<file path="config.mk">
export PLATFORM = ihp-sg13g2
export DESIGN_NAME = approx_adder_err_monitor
export DESIGN_NICKNAME = d
export VERILOG_FILES = /design/src/rtl/approx_adder_pkg.sv /design/src/rtl/approx_err_dist.sv /design/src/rtl/approx_adder_err_monitor.sv
export SDC_FILE = /design/constraint.sdc
export NUM_CORES = 1
export LEC_CHECK = 0
export BUFFER_PORTS_ARGS = -buffer_cell sg13g2_buf_2
export CAP_MARGIN = 30
export CORE_ASPECT_RATIO = 1.4
export CORE_MARGIN = 20
export CORE_UTILIZATION = 35
export DETAILED_ROUTE_END_ITERATION = 8
export PLACE_DENSITY = 0.54
export SETUP_SLACK_MARGIN = 0.15
export SYNTH_ARGS = -nofsm -noshare
export SYNTH_HDL_FRONTEND = slang
export SYNTH_HIERARCHICAL = 1
export SYNTH_SLANG_ARGS = --single-unit
</file>
<file path="constraint.sdc">
create_clock -name clk -period 6.6 [get_ports clk]
set_clock_uncertainty 0.05 [all_clocks]
set_input_delay 0.99 -clock clk [delete_from_list [all_inputs] [get_ports clk]]
set_output_delay 0.99 -clock clk [all_outputs]
set_load 0.05 [all_outputs]
</file>
<file path="src/rtl/approx_adder_pkg.sv">
// Shared types and helpers for the approximate-adder error monitor.
// Provides the FSM state encoding and a generic saturating adder used by all counters.
`default_nettype none

package approx_adder_pkg;

  localparam int unsigned WIDTH_DEF = 8;

  typedef enum logic [1:0] {
    IDLE  = 2'd0,
    RUN   = 2'd1,
    DRAIN = 2'd2,
    DONE  = 2'd3
  } state_t;

  // Adds two values and clamps the result to the all-ones value of a w-bit field (w <= 32).
  function automatic logic [31:0] sat_add(input logic [31:0] a,
                                          input logic [31:0] b,
                                          input int unsigned w);
    logic [32:0] sum;
    logic [32:0] lim;
    sum = {1'b0, a} + {1'b0, b};
    lim = (33'd1 << w) - 33'd1;
    return (sum > lim) ? lim[31:0] : sum[31:0];
  endfunction

endpackage

`default_nettype wire

</file>
<file path="src/rtl/approx_err_dist.sv">
// Combinational exact-sum recomputation and absolute error distance against
// the approximate adder's {cout,sum} result.
`default_nettype none

module approx_err_dist #(
  parameter int WIDTH = 8
) (
  input  logic [WIDTH-1:0] i_op_a,
  input  logic [WIDTH-1:0] i_op_b,
  input  logic [WIDTH:0]   i_approx,
  output logic [WIDTH:0]   o_err_dist
);

  logic [WIDTH:0] w_exact;

  assign w_exact    = {1'b0, i_op_a} + {1'b0, i_op_b};
  assign o_err_dist = (w_exact >= i_approx) ? (w_exact - i_approx) : (i_approx - w_exact);

endmodule

`default_nettype wire

</file>
<file path="src/rtl/approx_adder_err_monitor.sv">
// Approximate-adder error monitor: accumulates error statistics over a programmable window.
// Define ERR_HIST_EN to add the hist0/hist1/hist23/hist4p error-distance histogram outputs.
`default_nettype none

module approx_adder_err_monitor
  import approx_adder_pkg::*;
#(
  parameter int WIDTH = WIDTH_DEF,
  parameter int CNT_W = 16,
  parameter int ACC_W = 24
) (
  input  logic             clk,
  input  logic             rst_n,
  input  logic             start,
  input  logic [CNT_W-1:0] win_len,
  input  logic             in_valid,
  output logic             in_ready,
  input  logic [WIDTH-1:0] op_a,
  input  logic [WIDTH-1:0] op_b,
  input  logic [WIDTH:0]   approx_sum,
  output logic             res_valid,
  input  logic             res_ack,
  output logic [CNT_W-1:0] err_cnt,
  output logic [ACC_W-1:0] ed_sum,
  output logic [WIDTH:0]   ed_max,
  output logic             busy
`ifdef ERR_HIST_EN
  ,
  output logic [CNT_W-1:0] hist0,
  output logic [CNT_W-1:0] hist1,
  output logic [CNT_W-1:0] hist23,
  output logic [CNT_W-1:0] hist4p
`endif
);

  localparam logic [WIDTH:0] c_ED_ONE  = (WIDTH+1)'(1);
  localparam logic [WIDTH:0] c_ED_FOUR = (WIDTH+1)'(4);

  state_t           r_state;
  state_t           w_next_state;
  logic             r_armed;
  logic [CNT_W-1:0] r_win_len;
  logic [CNT_W-1:0] r_count;
  logic             r_s1_valid;
  logic [WIDTH-1:0] r_s1_a;
  logic [WIDTH-1:0] r_s1_b;
  logic [WIDTH:0]   r_s1_approx;
  logic [CNT_W-1:0] r_err_cnt;
  logic [ACC_W-1:0] r_ed_sum;
  logic [WIDTH:0]   r_ed_max;
  logic [WIDTH:0]   w_ed;
  logic             w_fire;
  logic             w_last;
  logic             w_clear;
  logic [CNT_W-1:0] w_win_len_eff;

  // r_armed keeps start/res_ack from acting on the first edge after reset release.
  always_ff @(posedge clk or negedge rst_n) begin
    if (!rst_n) r_armed <= 1'b0;
    else        r_armed <= 1'b1;
  end

  assign w_win_len_eff = (win_len == '0) ? CNT_W'(1) : win_len;
  assign in_ready      = (r_state == RUN) && (r_count < r_win_len);
  assign w_fire        = in_valid && in_ready;
  assign w_last        = w_fire && (r_count == (r_win_len - CNT_W'(1)));
  assign w_clear       = (r_state == IDLE) && start && r_armed;
  assign res_valid     = (r_state == DONE);
  assign busy          = (r_state != IDLE);

  always_ff @(posedge clk or negedge rst_n) begin
    if (!rst_n) r_state <= IDLE;
    else        r_state <= w_next_state;
  end

  always_comb begin
    w_next_state = r_state;
    unique case (r_state)
      IDLE:    if (start && r_armed) w_next_state = RUN;
      RUN:     if (w_last) w_next_state = DRAIN;
      DRAIN:   if (!r_s1_valid) w_next_state = DONE;
      DONE:    if (res_ack && r_armed) w_next_state = IDLE;
      default: w_next_state = IDLE;
    endcase
  end

  always_ff @(posedge clk or negedge rst_n) begin
    if (!rst_n) begin
      r_win_len <= '0;
      r_count   <= '0;
    end else if (w_clear) begin
      r_win_len <= w_win_len_eff;
      r_count   <= '0;
    end else if (w_fire) begin
      r_count   <= r_count + CNT_W'(1);
    end
  end

  always_ff @(posedge clk or negedge rst_n) begin
    if (!rst_n) begin
      r_s1_valid  <= 1'b0;
      r_s1_a      <= '0;
      r_s1_b      <= '0;
      r_s1_approx <= '0;
    end else begin
      r_s1_valid <= w_fire;
      if (w_fire) begin
        r_s1_a      <= op_a;
        r_s1_b      <= op_b;
        r_s1_approx <= approx_sum;
      end
    end
  end

  approx_err_dist #(
    .WIDTH (WIDTH)
  ) u_err_dist (
    .i_op_a     (r_s1_a),
    .i_op_b     (r_s1_b),
    .i_approx   (r_s1_approx),
    .o_err_dist (w_ed)
  );

  always_ff @(posedge clk or negedge rst_n) begin
    if (!rst_n) begin
      r_err_cnt <= '0;
      r_ed_sum  <= '0;
      r_ed_max  <= '0;
    end else if (w_clear) begin
      r_err_cnt <= '0;
      r_ed_sum  <= '0;
      r_ed_max  <= '0;
    end else if (r_s1_valid) begin
      if (w_ed != '0) r_err_cnt <= CNT_W'(sat_add(32'(r_err_cnt), 32'd1, CNT_W));
      r_ed_sum <= ACC_W'(sat_add(32'(r_ed_sum), 32'(w_ed), ACC_W));
      if (w_ed > r_ed_max) r_ed_max <= w_ed;
    end
  end

  assign err_cnt = r_err_cnt;
  assign ed_sum  = r_ed_sum;
  assign ed_max  = r_ed_max;

`ifdef ERR_HIST_EN
  logic [CNT_W-1:0] r_hist0;
  logic [CNT_W-1:0] r_hist1;
  logic [CNT_W-1:0] r_hist23;
  logic [CNT_W-1:0] r_hist4p;

  // Bins: ed==0, ed==1, ed in 2..3, ed>=4; each beat lands in exactly one bin.
  always_ff @(posedge clk or negedge rst_n) begin
    if (!rst_n) begin
      r_hist0  <= '0;
      r_hist1  <= '0;
      r_hist23 <= '0;
      r_hist4p <= '0;
    end else if (w_clear) begin
      r_hist0  <= '0;
      r_hist1  <= '0;
      r_hist23 <= '0;
      r_hist4p <= '0;
    end else if (r_s1_valid) begin
      if (w_ed == '0)
        r_hist0 <= CNT_W'(sat_add(32'(r_hist0), 32'd1, CNT_W));
      else if (w_ed == c_ED_ONE)
        r_hist1 <= CNT_W'(sat_add(32'(r_hist1), 32'd1, CNT_W));
      else if (w_ed < c_ED_FOUR)
        r_hist23 <= CNT_W'(sat_add(32'(r_hist23), 32'd1, CNT_W));
      else
        r_hist4p <= CNT_W'(sat_add(32'(r_hist4p), 32'd1, CNT_W));
    end
  end

  assign hist0  = r_hist0;
  assign hist1  = r_hist1;
  assign hist23 = r_hist23;
  assign hist4p = r_hist4p;
`endif

endmodule

`default_nettype wire
</file>
# Yosys cells after proc, flatten, opt, wreduce, memory -nomap -nowiden
# Index checks and enable logic that the tools add are counted.
[word_totals]
regBits = 110
in_bits = 46
[op_classes]
n_mux = 19
n_reduce_logical = 18
add_sub_neg = 7
magnitude_cmp = 5
n_eq_ne = 8
[ops]
columns = ["cell", "count"]
rows = [
  ["two-way mux 16 bit", 7],
  ["two-way mux 24 bit", 3],
  ["two-way mux 9 bit", 4],
  ["adder 24 x 9 -> 25 bit", 1],
  ["greater-than comparator 25 x 24 -> 1 bit, second input constant", 1],
  ["subtractor 9 bit", 2],
  ["adder 16 x 1 -> 17 bit, second input constant", 1],
  ["greater-than comparator 17 x 16 -> 1 bit, second input constant", 1],
  ["adder 16 x 1 -> 16 bit, second input constant", 1],
  ["== test 16 bit", 1],
  ["logical NOT 16 bit", 1],
  ["less-than comparator 16 bit", 1],
  ["subtractor 16 x 1 -> 16 bit, second input constant", 1],
  ["nonzero test 2 bit", 5],
  ["adder 8 x 8 -> 9 bit", 1],
  ["greater-or-equal comparator 9 bit", 1],
  ["greater-than comparator 9 bit", 1],
  ["nonzero test 9 bit", 1],
  ["two-way mux 2 bit", 4],
  ["one-hot mux 2 bit (4 select lines)", 1],
  ["logical AND 1 bit", 7],
  ["== test 2 bit, second input constant", 2],
  ["!= test 2 x 1 -> 1 bit, second input constant", 2],
  ["!= test 2 bit, second input constant", 2],
  ["4 further kinds", 5],
]

# Longest topological paths before layout
# Gate-level depths: netlist of run 1.
[depth]
depth_word = 8
depth_mapped = 24

# By module
# The synthesis of run 1 kept the hierarchy.
[modules_own_cells]
columns = ["mod", "seq_area_each_um2", "n_inst", "cells_each", "area_per_inst_um2"]
rows = [
  ["approx_adder_err_monitor", 5388.8, 1, 745, 11903.7],
  ["approx_err_dist", 0.0, 1, 229, 2391.2],
]

# Worst setup path after synthesis of run 1
# No wires, ideal clock.
[synth_path]
path_type = "register to register"
startpoint = "register r_s1_a[5]"
endpoint = "register r_ed_sum[19] (netlist: ed_sum[19])"
stages_incl_launch_ff = 23
arrival_time_ns = 3.073
setup_ns = 0.118
slack_ns = 3.360
path_cell_list = "dfrbpq_1 xnor2_1 mux2_1 or4_1 nor3_2 nand2b_1 a22oi_1 or4_1 and4_1 buf_8 nand2_2 a21oi_1 xnor2_1 buf_4 nand2_2 a221oi_1 o21ai_1 o21ai_1 nand4_1 buf_4 nor3_1 mux2_1 and2_1"
[synth_via]
elab_chain_cells = 8
elab_cells_between_ends = 10
classes_between = "add/sub (4); order compare (2); mux (4)"
[synth_lines]
columns = ["item", "line", "rtl"]
rows = [
  ["start: declaration", "approx_adder_err_monitor.sv:45", "logic [WIDTH-1:0] r_s1_a;"],
  ["start signal: assignment", "approx_adder_err_monitor.sv:108", "r_s1_a <= op_a;"],
  ["adder 8 x 8 -> 9 bit *", "approx_err_dist.sv:16", "assign w_exact = {1'b0, i_op_a} + {1'b0, i_op_b};"],
  ["greater-or-equal comparator 9 bit *", "approx_err_dist.sv:17", "assign o_err_dist = (w_exact >= i_approx) ? (w_exact - i_approx) : (i_approx - w_exact);"],
  ["two-way mux 9 bit *", "approx_err_dist.sv:17", ""],
  ["via w_ed[2]", "approx_adder_err_monitor.sv:51", "logic [WIDTH:0] w_ed;"],
  ["adder 24 x 9 -> 25 bit *", "approx_adder_pkg.sv:22", "sum = {1'b0, a} + {1'b0, b};"],
  ["greater-than comparator 25 x 24 -> 1 bit", "approx_adder_pkg.sv:24", "return (sum > lim) ? lim[31:0] : sum[31:0];"],
  ["two-way mux 24 bit *", "approx_adder_pkg.sv:24", ""],
  ["two-way mux 24 bit *", "approx_adder_err_monitor.sv:133", "end else if (r_s1_valid) begin"],
  ["two-way mux 24 bit *", "approx_adder_err_monitor.sv:129", "end else if (w_clear) begin"],
  ["end signal: assignment", "approx_adder_err_monitor.sv:135", "r_ed_sum <= ACC_W'(sat_add(32'(r_ed_sum), 32'(w_ed), ACC_W));"],
  ["end: declaration", "approx_adder_err_monitor.sv:49", "logic [ACC_W-1:0] r_ed_sum;"],
]
# The timed path passes the listed nets; every way through them passes the cells marked *. The select of a mux whose other input is x is not followed.
# A chain may end at the register's enable or synchronous reset.

# Worst setup path in the final report of run 1
[layout_path]
startpoint = "register r_s1_b[0]"
endpoint = "register r_ed_sum[19] (netlist: ed_sum[19])"
[layout_via]
elab_chain_cells = 8
elab_cells_between_ends = 10
classes_between = "add/sub (4); order compare (2); mux (4)"
[layout_lines]
columns = ["item", "line", "rtl"]
rows = [
  ["start: declaration", "approx_adder_err_monitor.sv:46", "logic [WIDTH-1:0] r_s1_b;"],
  ["start signal: assignment", "approx_adder_err_monitor.sv:109", "r_s1_b <= op_b;"],
  ["adder 8 x 8 -> 9 bit *", "approx_err_dist.sv:16", ""],
  ["subtractor 9 bit or greater-or-equal comparator 9 bit (tied branches)", "approx_err_dist.sv:17", ""],
  ["two-way mux 9 bit *", "approx_err_dist.sv:17", ""],
  ["via w_ed[2]", "approx_adder_err_monitor.sv:51", ""],
  ["adder 24 x 9 -> 25 bit *", "approx_adder_pkg.sv:22", ""],
  ["greater-than comparator 25 x 24 -> 1 bit", "approx_adder_pkg.sv:24", ""],
  ["two-way mux 24 bit *", "approx_adder_pkg.sv:24", ""],
  ["two-way mux 24 bit *", "approx_adder_err_monitor.sv:133", ""],
  ["two-way mux 24 bit *", "approx_adder_err_monitor.sv:129", ""],
]
# Marks and branches as above.

==> results of run 1 <==
[worst min path at each step]
stage,from,to,slack (ns)
floorplan,r_s1_approx[0],r_s1_approx[0],0.25
global placement,err_cnt[14],err_cnt[14],0.25
detailed placement,err_cnt[14],err_cnt[14],0.26
CTS,err_cnt[14],err_cnt[14],0.27
global route,ed_sum[16],ed_sum[16],0.29
finish,err_cnt[14],err_cnt[14],0.26
[synthesized netlist by cell type]
library cell | n | area share
a21oi_2 | 2 | 0.0020
nand2_1 | 68 | 0.035
inv_1 | 62 | 0.024
nor4_1 | 10 | 0.0076
mux2_1 | 43 | 0.055
buf_4 | 12 | 0.012
tiehi | 1 | 0.00051
nor3_2 | 3 | 0.0034
and4_1 | 9 | 0.0091
xor2_1 | 16 | 0.016
nand3_1 | 47 | 0.030
nand3b_1 | 9 | 0.0080
nand2b_1 | 31 | 0.020
mux2_2 | 3 | 0.0042
nor2b_2 | 1 | 0.00089
buf_2 | 16 | 0.010
nor3_1 | 38 | 0.024
a221oi_1 | 21 | 0.021
nor2_2 | 5 | 0.0038
buf_16 | 1 | 0.0032
nand4_1 | 17 | 0.013
or3_2 | 1 | 0.0010
buf_1 | 28 | 0.014
buf_8 | 5 | 0.0083
or2_2 | 3 | 0.0023
a21oi_1 | 74 | 0.047
a21o_1 | 33 | 0.029
or3_1 | 13 | 0.012
a22oi_1 | 19 | 0.014
nor2_1 | 47 | 0.024
or2_1 | 14 | 0.0089
nand2_2 | 2 | 0.0015
nor4_2 | 7 | 0.011
and2_1 | 30 | 0.019
or4_2 | 1 | 0.0011
dfrbpq_1 | 110 | 0.38
or4_1 | 4 | 0.0041
o21ai_1 | 98 | 0.062
xnor2_1 | 32 | 0.032
and3_1 | 20 | 0.018
nor2b_1 | 18 | 0.011
[kinds of logic after synthesis]
group | synth area share
simple gates | 0.267
buf+inv | 0.0716
mux | 0.0588
other cells | 0.000508
compound gates | 0.176
xor+xnor | 0.0487
flops | 0.377
[per-layer routing]
metal,GRT usage,vias to the layer above,share of wire
Metal5,0,-,0
Metal4,0,0,0.022
Metal2,0.178,3274,0.55
Metal1,-,3736,-
Metal3,0.104,106,0.43
[state kept, by name, indices dropped and copies added (netlist names)]
signal	cells
err_cnt	16
r_count	16
r_s1_valid	1
r_s1_a	8
r_armed	1
r_state	2
ed_max	9
r_win_len	16
r_s1_b	8
r_s1_approx	9
ed_sum	24
[metrics by stage]
stage	util	worst slack, ns	instances	hold slack [ns]	instance area [µm²]
CTS	0.392	2.55	1085	0.266	15700
floorplan	-	3.36	974	0.247	14300
detailed placement	0.373	2.54	1066	0.256	14900
finish	0.392	2.56	1085	0.265	15700
global route	0.392	2.07	1085	0.286	15700
global placement	0.373	2.70	1066	0.247	14900
[cell type report]
class / count / area [µm²]
fill: 2591 / 24300
multi-input combinational: 739 / 7880
clock buffer: 17 / 749
inverter: 62 / 337
clock inverter: 2 / 10.9
timing repair buffer: 154 / 1290
sequential: 110 / 5390
tie: 1 / 7.26
[critical path, delay by kind of cell (launching register included)]
family | cells | cell delay (ns)
AOI/OAI and AO/OA | 8 | 1.49
xor gates and xnor gates | 1 | 0.21
DFF | 1 | 0.24
muxes | 1 | 0.20
and+or+nand+nor | 9 | 1.73
==> impl_metrics.ini, run 1 <==
[synth]
yosysUniqueCellTypes = 41
yosysSeqAreaShare = 0.377
ys_seq_elements = 110
avgSynthCellArea_um2 = 14.7
netlist_area_um2 = 14300
syn_inst = 974
synth_nets = 1020
ys_warn_count = 4

[clock_network]
clkSinkCount = 110
postCtsSetupRepairBufs = 0
clk_latency_ns = 0.30
cts_tree = built
postCtsHoldBufs = 0
clk_pin_slew_worst_paths_ns = 0.03
htree_num_levels = 4
cts_root_buf = buf_8
cts_buffers = 17
cts_resized = 0
clock_path_buffers = 2

[cells_and_area]
fin_nets = 1131
areaGrowthSynthToFinish_pct = 9.57
final_cell_mix = dfrbpq_1, o21ai_1, buf_2, a21oi_1, nand2_1
final_common_cell = dfrbpq_1
insertedDiodeCount = 0
drive_above_1_share = 0.131

[global_routing]
grtUsageTotal = 0.0685
antenna_found_initial = 0
grt_overflow_total = 0
grt_max_degree = 17
grt_pass1_wl_um = 46800
grt_pass1_vias = 7002

[worst_setup_path]
end_kind = flop
critPathArrivalTime_ns = 4.18
critPathKind = flop to flop
reg2reg_slack_ns = 2.56
r2r_end = ed_sum[19]
crit_fanout = 8
critPathCapture = ed_sum[19]
cp_cell_sequence = a21o_1 > a221oi_1 > or3_1 > nand4_1 > nor2_1 > nor2b_2 > o21ai_1 > and4_1 > nand2_2 > a21oi_1 > xnor2_1 > a21oi_1 > a221oi_1 > o21ai_1 > o21ai_1 > nand4_1 > nor3_1 > mux2_1 > and2_1
worstPathRequired_ns = 6.74
r2r_cells = 19
r2r-start = r_s1_b[0]
crit_top_cell = o21ai_1
cp-start-kind = flop
startpoint = r_s1_b[0]
critPathMaxStageDelay_ns = 0.39
cpMaxStageDelayCell = nand4_1

[drt]
ant_nets = 0
via_count = 7116
via_per_inst = 6.56
dr.pass1.iters = 5
drcViolationCount = 0
wl_per_cell_um = 27.9
metal3_length_um = 12900
wl_metal2_um = 16700
wl_metal4_um = 676
wl_um = 30300
drt_iter0_markers = 326

[floorplanning]
rows = 62
core_um2 = 39900
io_pins = 98
die-area_um2 = 58800
die_w_um = 211
n_tap_cell = 0
fp.dieH_um = 279
initial_core_util = 0.358

[sta]
fin_setup_tns_ns = 0
relSlewSlack = 0.825
tightest_slew_ns = 0.438
fmax_mhz = 248
drv_fanout = 1
finalMaxSlewViolations = 0
setup_viol = 0
rsz0062_at_grt = false
finalHoldViolations = 0
post-route-period-util = 0.611
min_period_ns = 4.04

[outcome]
outcome = complete, but fails checks
violations = fanout limit

[placed_design]
hpwl_um = 24200
gp_routability_congestion = 0.501
port_buffers = 97

[job]
maxCapViolCount = 0

[hold_path]
worstHoldPathType = flop to flop
worst_hold_path.num_cells = 2
Power of run 1 is left out: the tool's default activity adds up to more than one toggle a clock period on the data nets, which glitch-free logic cannot reach.
==> run 2, diff against run 1 <==
==> constraint.sdc (replaced) <==
create_clock -name clk -period 4.2 [get_ports clk]
set_clock_uncertainty 0.05 [all_clocks]
set_input_delay 0.63 -clock clk [delete_from_list [all_inputs] [get_ports clk]]
set_output_delay 0.63 -clock clk [all_outputs]
set_load 0.05 [all_outputs]
==> run 2 against run 1 <==
The flow still finishes with violations (fanout limit). Hold slack improved by 0.0022 ns. Fmax increased by 7.0%. Sequential share of layout area decreased by 0.50 points. Flip-flop and latch count unchanged. Non-clock buffer count increased by 25. Clock-buffer cell count unchanged. Critical path depth increased by 2. Cell count increased by 2.3%. Critical endpoint is now ed_sum[22]. Highest routed layer is now Metal5.
==> impl_metrics.ini, run 2 (synthesized netlist as in run 1, its figures left out) <==
[outcome]
outcome = complete, but fails checks
violations = fanout limit

[worst_setup_path]
r2r-start = r_s1_b[0]
cpMaxStageDelayCell = a221oi_1
crit_fanout = 8
r2r_cells = 21
cp-start-kind = flop
worstPathRequired_ns = 4.33
reg2reg_slack_ns = 0.43
r2r_end = ed_sum[22]
cp_cell_sequence = a21o_1 > a221oi_1 > or3_1 > nand4_1 > nor2_2 > nor2b_2 > o21ai_1 > and4_2 > nand2_2 > buf_1 > mux2_1 > xor2_1 > inv_2 > nor2_1 > o21ai_1 > o21ai_1 > buf_2 > nand4_1 > nor2_2 > and4_1 > nor3_1
critPathMaxStageDelay_ns = 0.33
critPathKind = flop to flop
crit_top_cell = o21ai_1
critPathArrivalTime_ns = 3.91
end_kind = flop

[drt]
via_count = 7162
wl_um = 30400
drt_iter0_markers = 421
metal3_length_um = 12900
drcViolationCount = 0
wl_metal2_um = 16800
wl_metal4_um = 728
via_per_inst = 6.45
ant_nets = 0
wl_per_cell_um = 27.4
dr.pass1.iters = 4

[sta]
min_period_ns = 3.77
whs_ns = 0.267
rsz0062_at_grt = false
tightest_slew_ns = 0.435
setup_viol = 0
fin_setup_tns_ns = 0
fmax_mhz = 265
finalHoldViolations = 0
relSlewSlack = 0.826
drv_fanout = 1
post-route-period-util = 0.898
finalMaxSlewViolations = 0

[cells_and_area]
fin_nets = 1156
insertedDiodeCount = 0
final_cell_mix = dfrbpq_1, buf_2, o21ai_1, buf_1, a21oi_1
largest_reg_flops = 24
areaGrowthSynthToFinish_pct = 11.2
final_common_cell = dfrbpq_1
fill_cells = 2602
drive_above_1_share = 0.136

[global_routing]
grt_pass1_vias = 7071
grtUsageTotal = 0.0693
grt_overflow_total = 0
grt_pass1_wl_um = 47600
antenna_found_initial = 0
grt_max_degree = 17

[placed_design]
gp_routability_congestion = 0.497
hpwl_um = 24000
port_buffers = 97

[clock_network]
clk_pin_slew_worst_paths_ns = 0.03
clk_latency_ns = 0.30
cts_root_buf = buf_8
postCtsHoldBufs = 0
cts_buffers = 17
htree_num_levels = 4
clkSinkCount = 110
cts_tree = built
clock_path_buffers = 2

[floorplanning]
n_tap_cell = 0
core_um2 = 39900
die-area_um2 = 58800
initial_core_util = 0.358
die_w_um = 211
rows = 62
fp.dieH_um = 279
io_pins = 98

[hold_path]
worst_hold_path.num_cells = 2
hold_start = ed_sum[12]
worstHoldPathType = flop to flop
hold-path-endpoint = ed_sum[12]

[job]
maxCapViolCount = 0
[run 2: cell types whose count changed in the layout (fill, tap and decap cells not counted)]
| cell | before | now |
|---|---|---|
| a21oi_2 | 2 | 3 |
| and4_2 | 0 | 1 |
| nor2_2 | 5 | 6 |
| buf_8 | 1 | 3 |
| buf_2 | 97 | 100 |
| and4_1 | 9 | 8 |
| inv_2 | 0 | 1 |
| nor2_1 | 47 | 46 |
| inv_1 | 64 | 63 |
| buf_1 | 57 | 77 |
| a21oi_1 | 74 | 73 |
[run 2: worst max path at each step]
| stage | start | to | slack [ns] | cells after the start |
|---|---|---|---|---|
| after floorplan | r_s1_a[5] | ed_sum[19] | 0.96 | 22 |
| after global placement | r_s1_b[0] | ed_sum[19] | 0.20 | 19 |
| after detailed placement | r_s1_b[0] | ed_sum[19] | 0.09 | 19 |
| after CTS | r_s1_b[0] | ed_sum[6] | 0.16 | 20 |
| after global routing | r_s1_b[0] | ed_sum[5] | 0.14 | 22 |
| final | r_s1_b[0] | ed_sum[22] | 0.43 | 21 |
[run 2: through the flow]
stage,cells,setup slack (ns),utilization,area [µm²]
4_1_cts,1089,0.157,0.393,15700
2_1_floorplan,974,0.960,-,14300
5_1_grt,1110,0.143,0.398,15900
3_3_place_gp,1068,0.204,0.374,14900
3_5_place_dp,1068,0.0897,0.374,14900
6_report,1110,0.429,0.398,15900
[run 2: layout make-up]
class	instances	area (µm²)	area share
clock buffer	17	749	0.0471
tie	1	7.26	0.000457
clock inverter	2	10.9	0.000685
multi-input combinational	739	7890	0.496
timing repair buffer	179	1510	0.0952
inverter	62	339	0.0213
sequential	110	5390	0.339
[run 2: critical path, delay by kind of cell, from the launching register on]
kind                      cells  cell delay, ns
and+or+nand+nor              11            1.86
AOI/OAI and AO/OA             5            0.88
buffers and inverters         3            0.33
DFF                           1            0.23
xor gates and xnor gates      1            0.18
muxes                         1            0.14
[run 2: what timing repair did]
item,in CTS,in global routing
resized for setup,0,4
endpoints found under the setup margin,8,31
pin swaps,2,17
setup buffers,2,21
cloned,0,0
[run 2: metal layers]
layer   part of all wire  vias to the layer above  GRT usage
Metal1                 -                     3784          -
Metal2              0.55                     3244      0.181
Metal3              0.42                      132      0.105
Metal4             0.024                        2          0
Metal5           0.00030                        -          0
Power of run 2 is left out for the same reason.
